`config.mk`:
```
export PLATFORM = asap7
export DESIGN_NAME = muldiv_seq
export DESIGN_NICKNAME = d
export VERILOG_FILES = /design/src/rtl/muldiv_pkg.sv /design/src/rtl/muldiv_seq_cond_neg.sv /design/src/rtl/muldiv_seq.sv
export SDC_FILE = /design/constraint.sdc
export NUM_CORES = 1
export LEC_CHECK = 0
export ABC_AREA = 0
export ABC_CLOCK_PERIOD_IN_PS = 921
export BUFFER_PORTS_ARGS = -buffer_cell BUFx2_ASAP7_75t_R
export CORE_ASPECT_RATIO = 1.2
export CORE_MARGIN = 1
export CORE_UTILIZATION = 57
export CORNER = BC
export CTS_BUF_LIST = BUFx4_ASAP7_75t_R
export DETAILED_ROUTE_END_ITERATION = 8
export GPL_ROUTABILITY_DRIVEN = 1
export GPL_TIMING_DRIVEN = 0
export PLACE_DENSITY = 0.77
export SLEW_MARGIN = 20
export SYNTH_ARGS = -nofsm -noshare
export SYNTH_HDL_FRONTEND = slang
export SYNTH_HIERARCHICAL = 1
export SYNTH_MINIMUM_KEEP_SIZE = 0
export SYNTH_SLANG_ARGS = --single-unit
export TNS_END_PERCENT = 20
```
`constraint.sdc`:
```
# times in ps, capacitances in fF
create_clock -name clk -period 921 [get_ports clk]
set_clock_uncertainty 15 [all_clocks]
set_input_delay 0 -clock clk [delete_from_list [all_inputs] [get_ports clk]]
set_output_delay 0 -clock clk [all_outputs]
set_load 10 [all_outputs]
```
`src/rtl/muldiv_pkg.sv`:
```
// Shared definitions for the sequential multiply/divide unit:
// controller state encoding and operation select constants.
package muldiv_pkg;

    typedef enum logic [2:0] {
        ST_IDLE,
        ST_PREP,
        ST_RUN,
        ST_FIX,
        ST_DONE
    } state_t;

    localparam logic OP_MUL = 1'b0;
    localparam logic OP_DIV = 1'b1;

endpackage

```
`src/rtl/muldiv_seq_cond_neg.sv`:
```
// Conditional two's-complement negation, shared by the operand magnitude
// stage and the result sign-fix stage of muldiv_seq.
module cond_neg #(
    parameter int W = 32
) (
    input  logic [W-1:0] data_i,
    input  logic         neg_i,
    output logic [W-1:0] data_o
);

    assign data_o = neg_i ? (~data_i + W'(1)) : data_i;

endmodule

```
`src/rtl/muldiv_seq.sv`:
```
// Iterative multiply/divide unit: one shift-add (multiply) or restoring
// shift-subtract (divide) step per cycle on operand magnitudes, sign fixed at the end.
module muldiv_seq
    import muldiv_pkg::*;
#(
    parameter int WIDTH     = 32,
    parameter bit SIGNED_EN = 1'b1
) (
    input  logic             clk,
    input  logic             reset,
    input  logic             start,
    input  logic             op,
    input  logic             signed_mode,
    input  logic             flush,
    input  logic [WIDTH-1:0] a,
    input  logic [WIDTH-1:0] b,
    output logic [WIDTH-1:0] hi,
    output logic [WIDTH-1:0] lo,
    output logic             busy,
    output logic             done,
    output logic             div_zero
);

    localparam int CNT_W = $clog2(WIDTH + 1);

    state_t             state_q,   state_d;
    logic [WIDTH-1:0]   aOp_q,     aOp_d;
    logic [WIDTH-1:0]   bOp_q,     bOp_d;
    logic               op_q,      op_d;
    logic               sgn_q,     sgn_d;
    logic               negRes_q,  negRes_d;
    logic               negRem_q,  negRem_d;
    logic [WIDTH-1:0]   accHi_q,   accHi_d;
    logic [WIDTH-1:0]   accLo_q,   accLo_d;
    logic [CNT_W-1:0]   cnt_q,     cnt_d;
    logic [WIDTH-1:0]   hi_q,      hi_d;
    logic [WIDTH-1:0]   lo_q,      lo_d;
    logic               divZero_q, divZero_d;

    logic [WIDTH-1:0]   absA, absB, remOut;
    logic [2*WIDTH-1:0] fixIn, fixOut;
    logic [WIDTH:0]     mulSum, divShift, divDiff;

    cond_neg #(.W(WIDTH)) uNegA (
        .data_i (aOp_q),
        .neg_i  (sgn_q & aOp_q[WIDTH-1]),
        .data_o (absA)
    );

    cond_neg #(.W(WIDTH)) uNegB (
        .data_i (bOp_q),
        .neg_i  (sgn_q & bOp_q[WIDTH-1]),
        .data_o (absB)
    );

    // Quotient negation reuses the wide negator: the low half of a 2W-bit
    // negation of {0, q} is exactly the W-bit negation of q.
    assign fixIn = (op_q == OP_MUL) ? {accHi_q, accLo_q} : {{WIDTH{1'b0}}, accLo_q};

    cond_neg #(.W(2 * WIDTH)) uNegRes (
        .data_i (fixIn),
        .neg_i  (negRes_q),
        .data_o (fixOut)
    );

    cond_neg #(.W(WIDTH)) uNegRem (
        .data_i (accHi_q),
        .neg_i  (negRem_q),
        .data_o (remOut)
    );

    assign mulSum   = {1'b0, accHi_q} + (accLo_q[0] ? {1'b0, bOp_q} : '0);
    assign divShift = {accHi_q, accLo_q[WIDTH-1]};
    assign divDiff  = divShift - {1'b0, bOp_q};

    always_comb begin
        state_d   = state_q;
        aOp_d     = aOp_q;
        bOp_d     = bOp_q;
        op_d      = op_q;
        sgn_d     = sgn_q;
        negRes_d  = negRes_q;
        negRem_d  = negRem_q;
        accHi_d   = accHi_q;
        accLo_d   = accLo_q;
        cnt_d     = cnt_q;
        hi_d      = hi_q;
        lo_d      = lo_q;
        divZero_d = divZero_q;

        unique case (state_q)
            ST_IDLE: begin
                if (start) begin
                    state_d   = ST_PREP;
                    aOp_d     = a;
                    bOp_d     = b;
                    op_d      = op;
                    sgn_d     = SIGNED_EN && signed_mode;
                    divZero_d = 1'b0;
                end
            end
            ST_PREP: begin
                negRes_d = sgn_q & (aOp_q[WIDTH-1] ^ bOp_q[WIDTH-1]);
                negRem_d = sgn_q & aOp_q[WIDTH-1];
                accHi_d  = '0;
                accLo_d  = absA;
                bOp_d    = absB;
                cnt_d    = '0;
                if (op_q == OP_DIV && bOp_q == '0) begin
                    divZero_d = 1'b1;
                    state_d   = ST_DONE;
                end else begin
                    state_d = ST_RUN;
                end
            end
            ST_RUN: begin
                cnt_d = cnt_q + CNT_W'(1);
                if (op_q == OP_MUL) begin
                    {accHi_d, accLo_d} = {mulSum, accLo_q[WIDTH-1:1]};
                end else if (!divDiff[WIDTH]) begin
                    accHi_d = divDiff[WIDTH-1:0];
                    accLo_d = {accLo_q[WIDTH-2:0], 1'b1};
                end else begin
                    accHi_d = divShift[WIDTH-1:0];
                    accLo_d = {accLo_q[WIDTH-2:0], 1'b0};
                end
                if (cnt_q == CNT_W'(WIDTH - 1)) begin
                    state_d = ST_FIX;
                end
            end
            ST_FIX: begin
                if (op_q == OP_MUL) begin
                    {hi_d, lo_d} = fixOut;
                end else begin
                    hi_d = remOut;
                    lo_d = fixOut[WIDTH-1:0];
                end
                state_d = ST_DONE;
            end
            ST_DONE: begin
                state_d = ST_IDLE;
            end
            default: begin
                state_d = ST_IDLE;
            end
        endcase

        // An abort leaves every visible result exactly as it was.
        if (flush && state_q != ST_IDLE) begin
            state_d   = ST_IDLE;
            hi_d      = hi_q;
            lo_d      = lo_q;
            divZero_d = divZero_q;
        end
    end

    always_ff @(posedge clk or negedge reset) begin
        if (!reset) begin
            state_q   <= ST_IDLE;
            aOp_q     <= '0;
            bOp_q     <= '0;
            op_q      <= 1'b0;
            sgn_q     <= 1'b0;
            negRes_q  <= 1'b0;
            negRem_q  <= 1'b0;
            accHi_q   <= '0;
            accLo_q   <= '0;
            cnt_q     <= '0;
            hi_q      <= '0;
            lo_q      <= '0;
            divZero_q <= 1'b0;
        end else begin
            state_q   <= state_d;
            aOp_q     <= aOp_d;
            bOp_q     <= bOp_d;
            op_q      <= op_d;
            sgn_q     <= sgn_d;
            negRes_q  <= negRes_d;
            negRem_q  <= negRem_d;
            accHi_q   <= accHi_d;
            accLo_q   <= accLo_d;
            cnt_q     <= cnt_d;
            hi_q      <= hi_d;
            lo_q      <= lo_d;
            divZero_q <= divZero_d;
        end
    end

    assign hi       = hi_q;
    assign lo       = lo_q;
    assign busy     = (state_q != ST_IDLE);
    assign done     = (state_q == ST_DONE);
    assign div_zero = divZero_q;

endmodule

```
# After elaboration in Yosys (flattened, before gate mapping)
# Cells that the tools add are included.
[totals]
ff_bits = 206
in_bits = 70
wordCells = 75
[op_classes]
n_addsub = 7
eq_ne = 10
mux = 24
bitwise = 9
reduce_logical = 12
[ops]
columns = ["op", "n"]
rows = [
  ["$mux W32", 9],
  ["$pmux W32 S2", 3],
  ["$mux W64", 2],
  ["$add A32 B1 Y32 const B", 3],
  ["$not A32 Y32", 3],
  ["$add A64 B1 Y64 const B", 1],
  ["$not A64 Y64", 1],
  ["$add A32 B32 Y33", 1],
  ["$sub A33 B32 Y33", 1],
  ["$logic_not A32 Y1", 1],
  ["$mux W3", 4],
  ["$pmux W3 S4", 1],
  ["$pmux W6 S2", 1],
  ["$add A6 B1 Y6 const B", 1],
  ["$eq A3 B2 Y1 const B", 2],
  ["$eq A6 B5 Y1 const B", 1],
  ["$ne A3 B3 Y1 const B", 2],
  ["$reduce_and A2 Y1", 3],
  ["$ne A2 B2 Y1 const B", 2],
  ["$reduce_and A4 Y1", 1],
  ["$reduce_bool A2 Y1", 2],
  ["$and A1 B1 Y1", 3],
  ["$eq A3 B1 Y1 const B", 1],
  ["$eq A3 B3 Y1 const B", 1],
  ["9 further kinds", 12],
]

# Longest topological paths before layout
# Gate-level depths: netlist of run 1.
[depth]
ltp_word = 5
ltp_mapped = 15
depth_no_buf = 12

# Cells and area by module
# Netlist of run 1, hierarchy kept.
[by_module_without_submodules]
columns = ["module", "n_inst", "cells_per_inst", "area_each_um2"]
rows = [
  ["muldiv_seq", 1, 1985, 253.794],
  ["cond_neg (uNegA ...)", 3, 108, 13.312],
  ["cond_neg (uNegRes)", 1, 242, 28.169],
]

# Worst setup path after synthesis of run 1
# OpenSTA, ideal clock, no wires.
[synth_path]
path_kind = "register to register"
startpoint = "reg accLo_q[0]"
endpoint = "reg accHi_q[23]"
t_arrival_ps = 363.4
required_ps = 891.2
slack_ps = 527.8
path_stages_with_launch = 16
n_path_buf = 4
period_less_slack_ps = 393.2
cell_sequence = "DFFASRHQNx1 -> BUFx3 -> BUFx3 -> BUFx3 -> BUFx3 -> OR2x2 -> FAx1 -> OA21x2 -> AO32x1 -> OAI21x1 -> AOI21x1 -> OA211x2 -> AO221x1 -> AO21x1 -> XOR2x2 -> AO222x2"
[synth_between]
elab_chain_len = 4
[synth_rtl]
columns = ["element", "line", "rtl"]
rows = [
  ["from (decl)", "muldiv_seq.sv:34", "logic [WIDTH-1:0] accLo_q, accLo_d;"],
  ["from (signal assigned)", "muldiv_seq.sv:181", "accLo_q <= accLo_d;"],
  ["$mux W32", "muldiv_seq.sv:72", "assign mulSum = {1'b0, accHi_q} + (accLo_q[0] ? {1'b0, bOp_q} : '0);"],
  ["$add A32 B32 Y33", "muldiv_seq.sv:72", ""],
  ["$mux W32", "muldiv_seq.sv:118", "if (op_q == OP_MUL) begin"],
  ["$pmux W32 S2", "muldiv_seq.sv:91", "unique case (state_q)"],
  ["to (signal assigned)", "muldiv_seq.sv:180", "accHi_q <= accHi_d;"],
  ["to (decl)", "muldiv_seq.sv:33", "logic [WIDTH-1:0] accHi_q, accHi_d;"],
]
# Every way passes these cells.
# A chain may end at the register's enable or synchronous reset.

# Worst setup path after layout of run 1
[layout_path]
startpoint = "reg accLo_q[0]"
endpoint = "reg hi_q[31] (netlist: hi[31])"
[layout_between]
elab_chain_len = 5
[layout_rtl]
columns = ["element", "line", "rtl"]
rows = [
  ["$mux W64", "muldiv_seq.sv:58", "assign fixIn = (op_q == OP_MUL) ? {accHi_q, accLo_q} : {{WIDTH{1'b0}}, accLo_q};"],
  ["$not A64 Y64", "muldiv_seq_cond_neg.sv:11", "assign data_o = neg_i ? (~data_i + W'(1)) : data_i;"],
  ["$add A64 B1 Y64", "muldiv_seq_cond_neg.sv:11", ""],
  ["$mux W64", "muldiv_seq_cond_neg.sv:11", ""],
  ["net fixOut[63]", "muldiv_seq.sv:41", "logic [2*WIDTH-1:0] fixIn, fixOut;"],
  ["$mux W32", "muldiv_seq.sv:132", "if (op_q == OP_MUL) begin"],
  ["to (signal assigned)", "muldiv_seq.sv:183", "hi_q <= hi_d;"],
  ["to (decl)", "muldiv_seq.sv:36", "logic [WIDTH-1:0] hi_q, hi_d;"],
]
# The timed path passes the listed nets, and every way through them passes these cells.

==> flow_summary.toml, run 1 <==
[run_status]
outcome = "finished clean"

[global_routing]
grtUsageTotal = 0.168
grt_max_degree = 53
gr-total-overflow = 0
grt_pass1_wl_mm = 14.2
grt_pass1_vias = 26200

[clock_tree]
numCtsBuffers = 38
htree_levels = 2
clk_path_buf_depth = 3
cts.sinks = 206
cts-root-buf = "BUFx4"
cts_tree = "built"
clock_latency_ps = 78
cts_resized = 0
clkTransAtPathRegs_ps = 14

[sta]
maxSlewViolCount = 0
setup_slack_ps = 468
tns_ps = 0
fmax_ghz = 2.21
setup_violations = 0
finalHoldViolCount = 0
period_share = 0.492
rsz0062_at_grt = "no"
period_needed_ps = 453
max_slew_margin = 0.405
tightest_slew_ps = 190

[synthesis]
ys_seq_area_frac = 0.243
syn_avg_cell_area_sq_um = 0.126
async_flop_share = 1.00
ys_warn_count = 36
yosys.area.top_type_share = 0.243
yosys.cell_types.count = 56
syn_area_sq_um = 322
yosys.area.top_type = "DFFASRHQNx1"
synth_ff_type = "DFFASRHQNx1"
synth-seq-cells = 206
syn_inst = 2551
ys_top_cells_by_area = "DFFASRHQNx1 (24%), XNOR2x2 (7.3%), AND2x2 (6.7%)"

[layout]
drive_gt1_frac = 0.534
multi_input_area_sq_um = 219
final_cells = 3599
num-fill-cells = 2947
fin_nets = 3459
antenna_cells = 0
mostFrequentLayoutCells = "BUFx2 (727), AND2x2 (245), AO21x1 (220)"
syn_to_final_growth_pct = 19.9
final_common_cell = "BUFx2"
ff_latch_area_sq_um = 78.1
final_util = 0.688

[routing]
avgViaCountPerCell = 8.04
ant_nets = 0
vias = 28900
wl_per_cell_um = 2.64
route.detailed.drc = 0
drtPass1Iterations = 6
wl_mm = 9.49
first_iter_violations = 719

[worst_hold_path]
min_from = "a[11]"
min_path_cells = 9
min_to = "aOp_q[11]"
hp-class = "in -> reg"

[critical_path]
cp.required_ps = 967
cp_max_fo = 14
r2r_end = "hi[31]"
path_buf_inv = 4
critical_path.startpoint_type = "flop"
critPathArrivalTime_ps = 499
slowest_stage = "OR5x2"
critPathKind = "reg -> reg"
cpLargestDelayFamily = "simple AND/OR/NAND/NOR gates"
crit_chain = "BUFx3, INVx1, BUFx2, BUFx2, OR5x2, OR3x4, OR4x1, OA31x2, XOR2x2, AND2x2, AO21x1, OR3x1, OA21x2"
end_kind = "flop"
cpPeakStageDelay_ps = 52
r2r_setup_slack_ps = 468
crit_path_frequent_cell = "BUFx2"
rr_worst_depth = 13
cp.depth = 13
crit-reg2reg-launch = "accLo_q[0]"

[floorplan]
floorplan.initialDensity = 0.574
die_x_um = 23.7
pin_count = 137
fp.coreArea_sq_um = 561
dieArea_sq_um = 664
rows = 96
die_h_um = 28.0

[place]
post-place-ws_ps = 485
place_congestion = 0.661
port_buffers = 136
dp_hpwl_mm = 6.92
placed_cells = 3087

[pwr]
peakVddDrop_v = 0.00528
leakagePower_uw = 0.247
pwr_density_cell_nw_per_um2 = 11200

[flow_run]
drv_cap = 0
==> routing by layer <==
metal  GRT usage  routed length, um  vias to the layer above
M7       0.00192                 13                        -
M6             0                  6                        2
M5        0.0551                485                       13
M4        0.0382               1240                      400
M3         0.368               4910                     2608
M2         0.354               2830                    15600
M1             -                  -                    10300
==> registers in the layout, indices dropped and copies added (netlist names) <==
name,flops
negRem_q,1
op_q,1
lo,32
negRes_q,1
bOp_q,32
cnt_q,6
hi,32
sgn_q,1
state_q,3
accHi_q,32
aOp_q,32
div_zero,1
accLo_q,32
==> cell usage after synthesis, types with 3 or more instances <==
library cell / number
AO222x2: 14
NOR2x1: 124
AND4x1: 17
AO32x1: 29
INVx2: 17
OR3x1: 101
OR4x1: 88
OR4x2: 12
NAND3x1: 7
OA21x2: 191
BUFx4f: 6
OA222x2: 4
DFFASRHQNx1: 206
AO21x1: 220
OR3x4: 10
AO211x2: 7
INVx1: 199
XOR2x2: 117
AOI21x1: 42
AND5x1: 6
OAI22x1: 4
OAI21x1: 22
AND3x1: 39
XNOR2x1: 19
NOR3x1: 3
AO31x2: 3
AOI211x1: 13
OR5x1: 34
BUFx3: 26
OR3x2: 7
AND2x2: 245
BUFx2: 140
AOI22x1: 6
OR2x2: 62
BUFx6f: 13
AO221x1: 54
MAJx2: 24
XNOR2x2: 146
AO22x1: 11
XOR2x1: 17
OA211x2: 69
NAND2x1: 118
OA31x2: 27
AND2x4: 14
==> tightest hold or removal path, cell delays in order <==
cell,delay (ps)
BUFx2,10
BUFx2,12
BUFx2,12
BUFx2,12
BUFx2,12
BUFx2,12
BUFx2,12
AO21x1,13
BUFx2,12
==> through the flow <==
step	hold slack (ps)	instance area, sq um	power [uW]
6_report	4.04	386	4340
5_1_grt	0.511	386	4440
4_1_cts	0.792	386	4280
3_5_place_dp	-6.14	347	3910
3_3_place_gp	-0.194	346	3890
2_1_floorplan	-31.9	331	3510
==> area by class of cell <==
cell class              instances  area share
tie cells                     206      0.0233
clock inverters                11     0.00185
plain buffers                 185      0.0391
well taps                     192      0.0145
inverters                     218      0.0255
multi-input cells            1941       0.567
clock buffers                  49      0.0130
flip-flops and latches        206       0.202
repair buffers                591       0.114
==> worst max path at each step <==
| stage | slack, ps | from | to |
|---|---|---|---|
| 6_report | 468 | accLo_q[0] | hi[31] |
| 5_1_grt | 467 | accLo_q[0] | hi[31] |
| 4_1_cts | 481 | accLo_q[0] | hi[31] |
| 3_5_place_dp | 485 | accLo_q[0] | hi[20] |
| 3_3_place_gp | 487 | accLo_q[0] | hi[31] |
| 2_1_floorplan | 528 | accLo_q[0] | accHi_q[23] |
==> cells by family after synthesis <==
group,Yosys count,share of synthesized area
DFF,206,0.243
other,1,0.000136
and+or+nand+nor,893,0.259
buffers and inverters,403,0.0774
adders and majority gates,26,0.0111
AOI/OAI and AO/OA,723,0.259
xor gates and xnor gates,299,0.151
==> power breakdown <==
part           total [uW]  internal (uW)  switching, uW
Combinational        3430           1700           1730
Clock                 267            130            137
Sequential            643            536            107
Total                4340           2370           1970
==> timing repair <==
action,CTS,global route
endpoints found under the hold margin,231,0
hold buffers,452,0
setup buffers,0,0
Note: power is estimated with default switching activity, not from simulation.
==> run 2: changes to the inputs <==
ABC_CLOCK_PERIOD_IN_PS = 450   (was 921)
clock period = 450 ps   (was 921 ps; I/O delays follow)
==> run 2 against run 1 <==
Wire length is essentially flat; first-iteration DRC count grew 2.9%; register-to-register slack lost 460 ps; highest routed layer unchanged; global-route usage is the same; setup slack lost 460 ps; largest cell class unchanged; clock power grew 100%.
==> flow_summary.toml, run 2 (synthesis gave the netlist of run 1 again) <==
[sta]
fmax_ghz = 2.27
tightest_slew_ps = 190
tns_ps = 0
setup_violations = 0
finalHoldViolCount = 0
period_needed_ps = 441
max_slew_margin = 0.405
period_share = 0.980
rsz0062_at_grt = "no"
maxSlewViolCount = 0
setup_slack_ps = 9.12

[critical_path]
cp_max_fo = 10
critPathArrivalTime_ps = 485
critical_path.startpoint_type = "flop"
cp-startpoint = "accLo_q[0]"
crit-reg2reg-launch = "accLo_q[0]"
end_kind = "flop"
critPathKind = "reg -> reg"
rr_worst_depth = 15
cp.required_ps = 495

[pwr]
pwr_density_cell_nw_per_um2 = 23000
power_uw = 8870
leakagePower_uw = 0.247
peakVddDrop_v = 0.0108

[clock_tree]
clkTransAtPathRegs_ps = 14
cts_tree = "built"
clk_path_buf_depth = 3
htree_levels = 2
numCtsBuffers = 38
cts.sinks = 206
cts-root-buf = "BUFx4"
post-cts-setup-buffers = 0
clock_latency_ps = 77

[layout]
ff_latch_area_sq_um = 78.1
antenna_cells = 0
mostFrequentLayoutCells = "BUFx2 (726), AND2x2 (245), AO21x1 (220)"
stdcell_area_sq_um = 386
drive_gt1_frac = 0.533
final_common_cell = "BUFx2"
num-fill-cells = 2947
syn_to_final_growth_pct = 19.9
fin_nets = 3458
multi_input_area_sq_um = 219

[floorplan]
rows = 96
dieArea_sq_um = 664
floorplan.initialDensity = 0.574
pin_count = 137
die_x_um = 23.7
fp.coreArea_sq_um = 561
die_h_um = 28.0

[place]
place_congestion = 0.661
port_buffers = 136
placed_area_sq_um = 347
post-place-ws_ps = 13.6
dp_hpwl_mm = 6.92

[routing]
ant_nets = 0
route.detailed.drc = 0
wl_mm = 9.48
drtPass1Iterations = 4
wl_per_cell_um = 2.64
avgViaCountPerCell = 8.02
first_iter_violations = 740
vias = 28800

[global_routing]
grt_max_degree = 53
grt_pass1_vias = 26200
grt_pass1_wl_mm = 14.2
gr-total-overflow = 0
grtUsageTotal = 0.168

[flow_run]
drv_cap = 0

[run_status]
outcome = "finished clean"

[worst_hold_path]
min_path_cells = 9
hp-class = "in -> reg"
min_from = "a[11]"
==> run 2: changes by cell type in the layout (fill, tap and decap cells not counted) <==
cell	before	now
BUFx3	26	25
BUFx4f	6	7
BUFx2	727	726
==> run 2: power breakdown <==
part           leakage (uW)  switching, uW  internal [uW]
logic                 0.220           3530           3480
clock network       0.00417            278            266
registers            0.0233            219           1100
total                 0.247           4030           4840
==> run 2: worst max-delay path, cell delays in order (launching register included) <==
cell and delay, ps:
DFFASRHQNx1 43, BUFx3 25, BUFx4f 26, BUFx3 26, BUFx3 29, OR2x2 21
FAx1 25, OA21x2 26, AO32x1 29, OAI21x1 20, AOI21x1 16, OA211x2 28
AO221x1 26, AO21x1 18, XOR2x2 25, AO222x2 18
==> run 2: stage by stage <==
| stage | instances | hold slack [ps] | util |
|---|---|---|---|
| 6_report | 3598 | 4.83 | 0.688 |
| 5_1_grt | 3598 | 0.511 | 0.688 |
| 4_1_cts | 3599 | 0.792 | 0.688 |
| 3_5_place_dp | 3087 | -6.14 | 0.619 |
| 3_3_place_gp | 3084 | -0.194 | 0.617 |
| 2_1_floorplan | 2756 | -31.9 | - |
==> run 2: final cells by class <==
| cell class | instances | area share |
|---|---|---|
| multi-input cells | 1941 | 0.567 |
| flip-flops and latches | 206 | 0.202 |
| repair buffers | 591 | 0.114 |
| plain buffers | 184 | 0.0389 |
| inverters | 218 | 0.0255 |
| tie cells | 206 | 0.0233 |
| well taps | 192 | 0.0145 |
| clock buffers | 49 | 0.0130 |
| clock inverters | 11 | 0.00185 |
==> run 2: timing repair <==
item | 4_1_cts | 5_1_grt
endpoints found under the hold margin | 231 | 0
setup endpoints to repair | 0 | 8
hold buffers | 452 | 0
gates resized for setup | 0 | 1
==> run 2: path summary, 6_finish.rpt <==
check                           slack [ps]          end
min in group asynchronous                8       hi[17]
worst max register to register           9  accHi_q[23]
max in group asynchronous              239  accLo_q[27]
worst min register to register          25     negRes_q
worst max-delay path                     9  accHi_q[23]
worst min-delay path                     5    aOp_q[11]
==> run 2: metal layers <==
metal	GRT usage	routed length, um	up-vias	part of all wire
M5	0.0551	485	16	0.051
M4	0.0382	1260	405	0.13
M2	0.354	2800	15500	0.29
M3	0.368	4920	2594	0.52
M7	0.00192	13	-	0.0014
M1	-	-	10300	-
M6	0	11	4	0.0012
